<file path="config.mk">
export PLATFORM = asap7
export DESIGN_NAME = reorder_buffer_flat
export DESIGN_NICKNAME = d
export VERILOG_FILES = /design/src/rtl/reorder_buffer_if.sv /design/src/rtl/reorder_buffer.sv /design/src/flat_wrapper.sv
export SDC_FILE = /design/constraint.sdc
export NUM_CORES = 2
export LEC_CHECK = 0
export BUFFER_PORTS_ARGS = -buffer_cell BUFx2_ASAP7_75t_R
export CAP_MARGIN = 15
export CORE_UTILIZATION = 50
export CORNER = BC
export DETAILED_ROUTE_END_ITERATION = 7
export GPL_ROUTABILITY_DRIVEN = 0
export GPL_TIMING_DRIVEN = 0
export PLACE_DENSITY = 0.72
export SYNTH_ARGS = -nofsm -noshare
export SYNTH_HDL_FRONTEND = slang
export SYNTH_SLANG_ARGS = --single-unit
export TNS_END_PERCENT = 100
</file>
<file path="constraint.sdc">
# times in ps, capacitances in fF
create_clock -name clk_in -period 265 [get_ports clk_in]
set_input_delay 0 -clock clk_in [delete_from_list [all_inputs] [get_ports clk_in]]
set_output_delay 0 -clock clk_in [all_outputs]
set_load 1 [all_outputs]
</file>
<file path="src/rtl/reorder_buffer_if.sv">
// Decoder-to-ROB dispatch channel: the decoder presents one entry per cycle and
// the ROB answers with its stall flag and the id the next entry will receive.
interface reorder_buffer_if #(
  parameter int ROB_WIDTH_BIT = 3,
  parameter int ROB_TYPE_BIT  = 2
);
  logic                     rob_valid;
  logic [ROB_TYPE_BIT-1:0]  rob_type;
  logic [4:0]               rob_reg_id;
  logic [31:0]              rob_value;
  logic [31:0]              rob_inst_addr;
  logic [31:0]              rob_jump_addr;
  logic                     rob_ready;
  logic                     rob_full;
  logic [ROB_WIDTH_BIT-1:0] rob_free_id;

  modport master (
    output rob_valid, rob_type, rob_reg_id, rob_value,
           rob_inst_addr, rob_jump_addr, rob_ready,
    input  rob_full, rob_free_id
  );

  modport slave (
    input  rob_valid, rob_type, rob_reg_id, rob_value,
           rob_inst_addr, rob_jump_addr, rob_ready,
    output rob_full, rob_free_id
  );
endinterface

</file>
<file path="src/rtl/reorder_buffer.sv">
// Circular in-order reorder buffer: allocates at the tail, gathers CDB results,
// retires from the head and flushes the machine on a taken branch.
module reorder_buffer #(
  parameter int ROB_WIDTH_BIT = 3,
  parameter int ROB_TYPE_BIT  = 2
) (
  input  logic                     clk_in,
  input  logic                     rst_in,
  input  logic                     rdy_in,
  reorder_buffer_if.slave          disp,
  input  logic                     rs_cdb_valid,
  input  logic [ROB_WIDTH_BIT-1:0] rs_cdb_rob_id,
  input  logic [31:0]              rs_cdb_value,
  input  logic                     lsb_cdb_valid,
  input  logic [ROB_WIDTH_BIT-1:0] lsb_cdb_rob_id,
  input  logic [31:0]              lsb_cdb_value,
  output logic                     rf_rename_valid,
  output logic [4:0]               rf_rename_reg,
  output logic [ROB_WIDTH_BIT-1:0] rf_rename_rob,
  output logic                     rf_commit_valid,
  output logic [4:0]               rf_commit_reg,
  output logic [ROB_WIDTH_BIT-1:0] rf_commit_rob,
  output logic [31:0]              rf_commit_value,
  output logic                     lsb_store_commit,
  output logic [ROB_WIDTH_BIT-1:0] lsb_store_rob,
  output logic                     flush,
  output logic [31:0]              if_set_addr,
  output logic                     halt
);
  localparam int unsigned SIZE = 2 ** ROB_WIDTH_BIT;
  localparam logic [ROB_TYPE_BIT-1:0] TYPE_RG = ROB_TYPE_BIT'(0);
  localparam logic [ROB_TYPE_BIT-1:0] TYPE_ST = ROB_TYPE_BIT'(1);
  localparam logic [ROB_TYPE_BIT-1:0] TYPE_BR = ROB_TYPE_BIT'(2);
  localparam logic [ROB_TYPE_BIT-1:0] TYPE_EX = ROB_TYPE_BIT'(3);

  typedef logic [ROB_WIDTH_BIT-1:0] id_t;
  typedef logic [ROB_WIDTH_BIT:0]   cnt_t;

  // The PC is not kept: only the jump target is needed at retirement.
  logic                    busy_q  [SIZE], busy_d  [SIZE];
  logic                    ready_q [SIZE], ready_d [SIZE];
  logic [ROB_TYPE_BIT-1:0] type_q  [SIZE], type_d  [SIZE];
  logic [4:0]              reg_q   [SIZE], reg_d   [SIZE];
  logic [31:0]             value_q [SIZE], value_d [SIZE];
  logic [31:0]             jump_q  [SIZE], jump_d  [SIZE];

  id_t         head_q, head_d, tail_q, tail_d;
  cnt_t        count_q, count_d;
  logic        halt_q, halt_d, flush_q, flush_d, drop_q, drop_d;
  logic [31:0] if_set_addr_q, if_set_addr_d;
  logic        rename_valid_q, rename_valid_d;
  logic [4:0]  rename_reg_q, rename_reg_d;
  id_t         rename_rob_q, rename_rob_d;
  logic        commit_valid_q, commit_valid_d;
  logic [4:0]  commit_reg_q, commit_reg_d;
  id_t         commit_rob_q, commit_rob_d;
  logic [31:0] commit_value_q, commit_value_d;
  logic        store_commit_q, store_commit_d;
  id_t         store_rob_q, store_rob_d;

  logic commit_en, alloc_en, taken;

  always_comb begin
    busy_d  = busy_q;
    ready_d = ready_q;
    type_d  = type_q;
    reg_d   = reg_q;
    value_d = value_q;
    jump_d  = jump_q;
    head_d  = head_q;
    tail_d  = tail_q;
    count_d = count_q;
    halt_d  = halt_q;
    flush_d = flush_q;
    drop_d  = drop_q;
    if_set_addr_d  = if_set_addr_q;
    rename_valid_d = rename_valid_q;
    rename_reg_d   = rename_reg_q;
    rename_rob_d   = rename_rob_q;
    commit_valid_d = commit_valid_q;
    commit_reg_d   = commit_reg_q;
    commit_rob_d   = commit_rob_q;
    commit_value_d = commit_value_q;
    store_commit_d = store_commit_q;
    store_rob_d    = store_rob_q;
    commit_en = 1'b0;
    alloc_en  = 1'b0;
    taken     = 1'b0;

    if (rdy_in) begin
      flush_d        = 1'b0;
      if_set_addr_d  = '0;
      rename_valid_d = 1'b0;
      rename_reg_d   = '0;
      rename_rob_d   = '0;
      commit_valid_d = 1'b0;
      commit_reg_d   = '0;
      commit_rob_d   = '0;
      commit_value_d = '0;
      store_commit_d = 1'b0;
      store_rob_d    = '0;
      drop_d         = flush_q;

      commit_en = !halt_q && busy_q[head_q] && ready_q[head_q];
      taken     = commit_en && (type_q[head_q] == TYPE_BR) && value_q[head_q][0];
      // The decoder clears itself on flush, so dispatches in the flush cycle and the one after are stale.
      alloc_en  = disp.rob_valid && !flush_q && !drop_q && !taken;

      // LSB is applied second so it wins when both buses hit the same id.
      if (rs_cdb_valid && busy_q[rs_cdb_rob_id]) begin
        value_d[rs_cdb_rob_id] = rs_cdb_value;
        ready_d[rs_cdb_rob_id] = 1'b1;
      end
      if (lsb_cdb_valid && busy_q[lsb_cdb_rob_id]) begin
        value_d[lsb_cdb_rob_id] = lsb_cdb_value;
        ready_d[lsb_cdb_rob_id] = 1'b1;
      end

      if (commit_en) begin
        busy_d[head_q] = 1'b0;
        head_d         = head_q + 1'b1;
        case (type_q[head_q])
          TYPE_RG: if (reg_q[head_q] != '0) begin
            commit_valid_d = 1'b1;
            commit_reg_d   = reg_q[head_q];
            commit_rob_d   = head_q;
            commit_value_d = value_q[head_q];
          end
          TYPE_ST: begin
            store_commit_d = 1'b1;
            store_rob_d    = head_q;
          end
          TYPE_BR: if (taken) begin
            flush_d       = 1'b1;
            if_set_addr_d = jump_q[head_q];
          end
          TYPE_EX: halt_d = 1'b1;
          default: ;
        endcase
      end

      if (alloc_en) begin
        busy_d[tail_q]  = 1'b1;
        ready_d[tail_q] = disp.rob_ready;
        type_d[tail_q]  = disp.rob_type;
        reg_d[tail_q]   = disp.rob_reg_id;
        value_d[tail_q] = disp.rob_value;
        jump_d[tail_q]  = disp.rob_jump_addr;
        tail_d          = tail_q + 1'b1;
        if (disp.rob_type == TYPE_RG && disp.rob_reg_id != '0) begin
          rename_valid_d = 1'b1;
          rename_reg_d   = disp.rob_reg_id;
          rename_rob_d   = tail_q;
        end
      end

      count_d = count_q + cnt_t'(alloc_en) - cnt_t'(commit_en);

      if (taken) begin
        for (int unsigned i = 0; i < SIZE; i++) busy_d[i] = 1'b0;
        head_d  = '0;
        tail_d  = '0;
        count_d = '0;
      end
    end
  end

  always_ff @(posedge clk_in) begin
    if (rst_in) begin
      busy_q  <= '{default: 1'b0};
      ready_q <= '{default: 1'b0};
      type_q  <= '{default: '0};
      reg_q   <= '{default: '0};
      value_q <= '{default: '0};
      jump_q  <= '{default: '0};
      head_q  <= '0;
      tail_q  <= '0;
      count_q <= '0;
      halt_q  <= 1'b0;
      flush_q <= 1'b0;
      drop_q  <= 1'b0;
      if_set_addr_q  <= '0;
      rename_valid_q <= 1'b0;
      rename_reg_q   <= '0;
      rename_rob_q   <= '0;
      commit_valid_q <= 1'b0;
      commit_reg_q   <= '0;
      commit_rob_q   <= '0;
      commit_value_q <= '0;
      store_commit_q <= 1'b0;
      store_rob_q    <= '0;
    end else begin
      busy_q  <= busy_d;
      ready_q <= ready_d;
      type_q  <= type_d;
      reg_q   <= reg_d;
      value_q <= value_d;
      jump_q  <= jump_d;
      head_q  <= head_d;
      tail_q  <= tail_d;
      count_q <= count_d;
      halt_q  <= halt_d;
      flush_q <= flush_d;
      drop_q  <= drop_d;
      if_set_addr_q  <= if_set_addr_d;
      rename_valid_q <= rename_valid_d;
      rename_reg_q   <= rename_reg_d;
      rename_rob_q   <= rename_rob_d;
      commit_valid_q <= commit_valid_d;
      commit_reg_q   <= commit_reg_d;
      commit_rob_q   <= commit_rob_d;
      commit_value_q <= commit_value_d;
      store_commit_q <= store_commit_d;
      store_rob_q    <= store_rob_d;
    end
  end

  // One slot stays reserved for the dispatch already registered inside the decoder.
  assign disp.rob_full    = (count_q >= cnt_t'(SIZE - 1));
  assign disp.rob_free_id = tail_q;

  assign rf_rename_valid  = rename_valid_q;
  assign rf_rename_reg    = rename_reg_q;
  assign rf_rename_rob    = rename_rob_q;
  assign rf_commit_valid  = commit_valid_q;
  assign rf_commit_reg    = commit_reg_q;
  assign rf_commit_rob    = commit_rob_q;
  assign rf_commit_value  = commit_value_q;
  assign lsb_store_commit = store_commit_q;
  assign lsb_store_rob    = store_rob_q;
  assign flush            = flush_q;
  assign if_set_addr      = if_set_addr_q;
  assign halt             = halt_q;
endmodule
</file>
<file path="src/flat_wrapper.sv">
// flat-port wrapper written by rule: the top's interface ports become plain ports
module reorder_buffer_flat 
#(
  parameter int ROB_WIDTH_BIT = 3,
  parameter int ROB_TYPE_BIT  = 2
)
  (clk_in, rst_in, rdy_in, rs_cdb_valid, rs_cdb_rob_id, rs_cdb_value, lsb_cdb_valid, lsb_cdb_rob_id, lsb_cdb_value, rf_rename_valid, rf_rename_reg, rf_rename_rob, rf_commit_valid, rf_commit_reg, rf_commit_rob, rf_commit_value, lsb_store_commit, lsb_store_rob, flush, if_set_addr, halt, disp_rob_valid, disp_rob_type, disp_rob_reg_id, disp_rob_value, disp_rob_inst_addr, disp_rob_jump_addr, disp_rob_ready, disp_rob_full, disp_rob_free_id);
  reorder_buffer_if #(.ROB_WIDTH_BIT(ROB_WIDTH_BIT), .ROB_TYPE_BIT(ROB_TYPE_BIT)) disp_i ();
  input  logic clk_in;
  input  logic rst_in;
  input  logic rdy_in;
  input  logic rs_cdb_valid;
  input  logic [ROB_WIDTH_BIT-1:0] rs_cdb_rob_id;
  input  logic [31:0] rs_cdb_value;
  input  logic lsb_cdb_valid;
  input  logic [ROB_WIDTH_BIT-1:0] lsb_cdb_rob_id;
  input  logic [31:0] lsb_cdb_value;
  output logic rf_rename_valid;
  output logic [4:0] rf_rename_reg;
  output logic [ROB_WIDTH_BIT-1:0] rf_rename_rob;
  output logic rf_commit_valid;
  output logic [4:0] rf_commit_reg;
  output logic [ROB_WIDTH_BIT-1:0] rf_commit_rob;
  output logic [31:0] rf_commit_value;
  output logic lsb_store_commit;
  output logic [ROB_WIDTH_BIT-1:0] lsb_store_rob;
  output logic flush;
  output logic [31:0] if_set_addr;
  output logic halt;
  input wire logic [$bits(disp_i.rob_valid)-1:0] disp_rob_valid;
  input wire logic [$bits(disp_i.rob_type)-1:0] disp_rob_type;
  input wire logic [$bits(disp_i.rob_reg_id)-1:0] disp_rob_reg_id;
  input wire logic [$bits(disp_i.rob_value)-1:0] disp_rob_value;
  input wire logic [$bits(disp_i.rob_inst_addr)-1:0] disp_rob_inst_addr;
  input wire logic [$bits(disp_i.rob_jump_addr)-1:0] disp_rob_jump_addr;
  input wire logic [$bits(disp_i.rob_ready)-1:0] disp_rob_ready;
  output wire logic [$bits(disp_i.rob_full)-1:0] disp_rob_full;
  output wire logic [$bits(disp_i.rob_free_id)-1:0] disp_rob_free_id;
  assign disp_i.rob_valid = disp_rob_valid;
  assign disp_i.rob_type = disp_rob_type;
  assign disp_i.rob_reg_id = disp_rob_reg_id;
  assign disp_i.rob_value = disp_rob_value;
  assign disp_i.rob_inst_addr = disp_rob_inst_addr;
  assign disp_i.rob_jump_addr = disp_rob_jump_addr;
  assign disp_i.rob_ready = disp_rob_ready;
  assign disp_rob_full = disp_i.rob_full;
  assign disp_rob_free_id = disp_i.rob_free_id;
  reorder_buffer #(.ROB_WIDTH_BIT(ROB_WIDTH_BIT), .ROB_TYPE_BIT(ROB_TYPE_BIT)) u_core (.clk_in(clk_in), .rst_in(rst_in), .rdy_in(rdy_in), .disp(disp_i), .rs_cdb_valid(rs_cdb_valid), .rs_cdb_rob_id(rs_cdb_rob_id), .rs_cdb_value(rs_cdb_value), .lsb_cdb_valid(lsb_cdb_valid), .lsb_cdb_rob_id(lsb_cdb_rob_id), .lsb_cdb_value(lsb_cdb_value), .rf_rename_valid(rf_rename_valid), .rf_rename_reg(rf_rename_reg), .rf_rename_rob(rf_rename_rob), .rf_commit_valid(rf_commit_valid), .rf_commit_reg(rf_commit_reg), .rf_commit_rob(rf_commit_rob), .rf_commit_value(rf_commit_value), .lsb_store_commit(lsb_store_commit), .lsb_store_rob(lsb_store_rob), .flush(flush), .if_set_addr(if_set_addr), .halt(halt));
endmodule
</file>
==> flow_metrics.tcl <==
set metrics [dict create \
    maxCapViolations 0 \
    ir_worst_vdd_v 0.006096 \
    final_common_cell "BUFx2" \
    routed-via-count 49570 \
    fin_setup_tns_ps -35384 \
    synth_top_area_frac 0.3645 \
    drc 0 \
    arrival_ps 407 \
    place.detailed.hpwl_mm 13.02 \
    crit_path_end_kind "register" \
    fin_util 0.6126 \
    post_drt_wl_per_cell_um 3.511 \
    netlist_instances 4268 \
    powerDensity_nw_per_um2 12730 \
    period_share 1.246 \
    core.rowCount 122 \
    first_pass_iters 6 \
    multi_input_area_um2 302.6 \
    grt_max_degree 26 \
    max_slew_margin 0.7514 \
    drtAntennaViolNets 0 \
    regArea_um2 199.2 \
    reg2reg_from "u_core.head_q[1]" \
    cts_tree "done" \
    gr-total-overflow 0 \
    finalHoldViolCount 0 \
    m2Wirelength_mm 5.890 \
    port_buffers 233 \
    crit_start "u_core.head_q[1]" \
    worst_pin_slew_ps 79.56 \
    synth_area_um2 546.3 \
    start_util 0.5027 \
    dp_slack_ps -78.46 \
    cp-start-kind "register" \
    fin_nets 5434 \
    slew_viol_final 0 \
    die_area_um2 1229 \
    fillers 5534 \
    globalRoutem3Util 0.3909 \
    path_clk_slew_ps 22 \
    synth_top_area_cell "DFFHQNx1" \
    die_x_um 35.06 \
    power.total_mw 8.474 \
    core_area_um2 1087 \
    critical_path_required_ps 342 \
    p_leak_nw 502.7 \
    rrSetupSlack_ps -65 \
    track_usage 0.1821 \
    io_pins 272 \
    r2r_cells 13 \
    vias_per_cell 8.870 \
    min_to "u_core.jump_q[100]" \
    min_from "disp_rob_jump_addr[4]" \
    synth_ff_type "DFFHQNx1" \
    dr_wl_m3_mm 9.749 \
    synth_cell_types 44 \
    drt_first_iter_violations 1698 \
    grtUsagem4 0.06365 \
    drt_wl_total_mm 19.62 \
    crit_type "register to register" \
    yosysSeqAreaShare 0.3645 \
    wl_m4_mm 3.052 \
    whs_path_depth 7 \
    post_synth.cell_area_avg_um2 0.1280 \
    cts_made_buffers 38 \
    diodes 0 \
    skew_ps 10.14 \
    areaGrowthSynthToFinish_pct 21.87 \
    die_h_um 35.06 \
    violations "setup timing" \
    syn-num-nets 4449 \
    use_m2 0.3768 \
    layout_setup_ws_ps -65.18 \
    setup_violations 677 \
    root_buffer "BUFx8" \
    post-route-min-period_ps 330.2 \
    hold_class "input pin to register" \
    status "finished with violations" \
    clk_latency_ps 81 \
    largest_registers "u_core.jump_q x256, u_core.value_q x256, u_core.reg_q x40" \
    reg2reg_to "u_core.value_q[188]" \
    most-common-layout-cells "BUFx2, DFFHQNx1, OA211x2, NAND2x1, AO21x1" \
    htreeDepth 2 \
    cts_sinks 683 \
    synth.area.top_cells "DFFHQNx1, OA211x2, NAND2x1" \
    layout-drive-gt1-share 0.5129 \
    ys_seq_elements 683 \
    clk_path_buf_depth 3 \
    cp_max_fo 10 \
    yosys_warnings 1 \
    fmax_mhz 3029 \
    rsz0062_at_grt "true" \
    grt_pass1_vias 42880 \
    grt_pass1_wl_mm 26.99 \
    busiest_layer "M3" \
    async_reset_ff_frac 0 \
]
[worst max path at each step]
stage | to | depth (start not counted) | slack, ps
2_1_floorplan | u_core.value_q[193] | 11 | -35
6_report | u_core.value_q[188] | 13 | -65
3_5_place_dp | u_core.value_q[38] | 11 | -78
4_1_cts | u_core.value_q[188] | 13 | -52
5_1_grt | u_core.value_q[16] | 13 | -66
3_3_place_gp | u_core.value_q[40] | 11 | -78
[worst max-delay path, cell delays in order (launching register included)]
cell and delay [ps]:
DFFHQNx2 51, BUFx6f 19, OR3x1 20, OA211x2 28, OA33x2 30, AOI21x1 18
BUFx6f 17, NAND3x2 14, BUFx12f 20, AOI22x1 19, BUFx6f 24, BUFx12f 19
NAND2x1 8, OA211x2 26
[logic make-up after synthesis]
group | after synthesis | share of synthesized area
AOI/OAI and AO/OA | 1617 | 0.3412
and+or+nand+nor | 1271 | 0.2080
buffers and inverters | 692 | 0.08468
DFF | 683 | 0.3645
xor gates and xnor gates | 4 | 0.001174
adders and majority gates | 1 | 0.0003736
[through the flow]
step	cell area, um2	hold slack, ps	cells
after global placement	577.4	27.69	4807
after CTS	657.4	0.06194	5550
after detailed placement	577.4	27.71	4807
after global routing	665.8	0.05747	5588
final	665.8	3.194	5588
after floorplan	551.5	11.08	4268
[repair_timing]
action                                 in CTS  in global routing
pin swaps                                  34                 41
setup endpoints to repair                 672                677
endpoints found under the hold margin     635                  0
resized for setup                         263                103
cloned                                     44                 21
hold buffers                              556                  0
setup buffers                              76                 23
[synth_stat cells (13+ instances only)]
library cell / count
AOI21x1: 83
AO21x1: 424
AO221x1: 203
NAND2x1: 491
NOR2x1: 31
AND3x2: 61
BUFx3: 30
AND3x1: 188
BUFx6f: 27
AO22x1: 70
BUFx2: 381
OA21x2: 64
DFFHQNx1: 683
OA22x2: 99
OR3x1: 109
AND2x2: 279
OR2x2: 75
INVx1: 248
AOI22x1: 13
OA211x2: 630
[routing by layer]
metal	part of all wire	up-vias
M7	0.00087	-
M3	0.50	4974
M6	0.0018	8
M4	0.16	706
M1	-	17390
M5	0.045	30
M2	0.30	26450
[cell type report]
| cell class | instances | share of cell area |
|---|---|---|
| buffer | 438 | 0.07202 |
| multi-input combinational | 2895 | 0.4545 |
| sequential | 683 | 0.2991 |
| timing repair buffer | 948 | 0.1181 |
| tap | 306 | 0.01340 |
| inverter | 249 | 0.01640 |
| clock buffer | 61 | 0.02479 |
| clock inverter | 8 | 0.001642 |
[power breakdown]
group          switching [mW]  total [mW]  leakage, nW  internal [mW]
clock network            1.50        3.28         17.1           1.78
logic                   0.570        1.16          373          0.587
registers              0.0489        4.03          113           3.99
total                    2.12        8.47          503           6.36
Power figures use the tool's default switching activity.
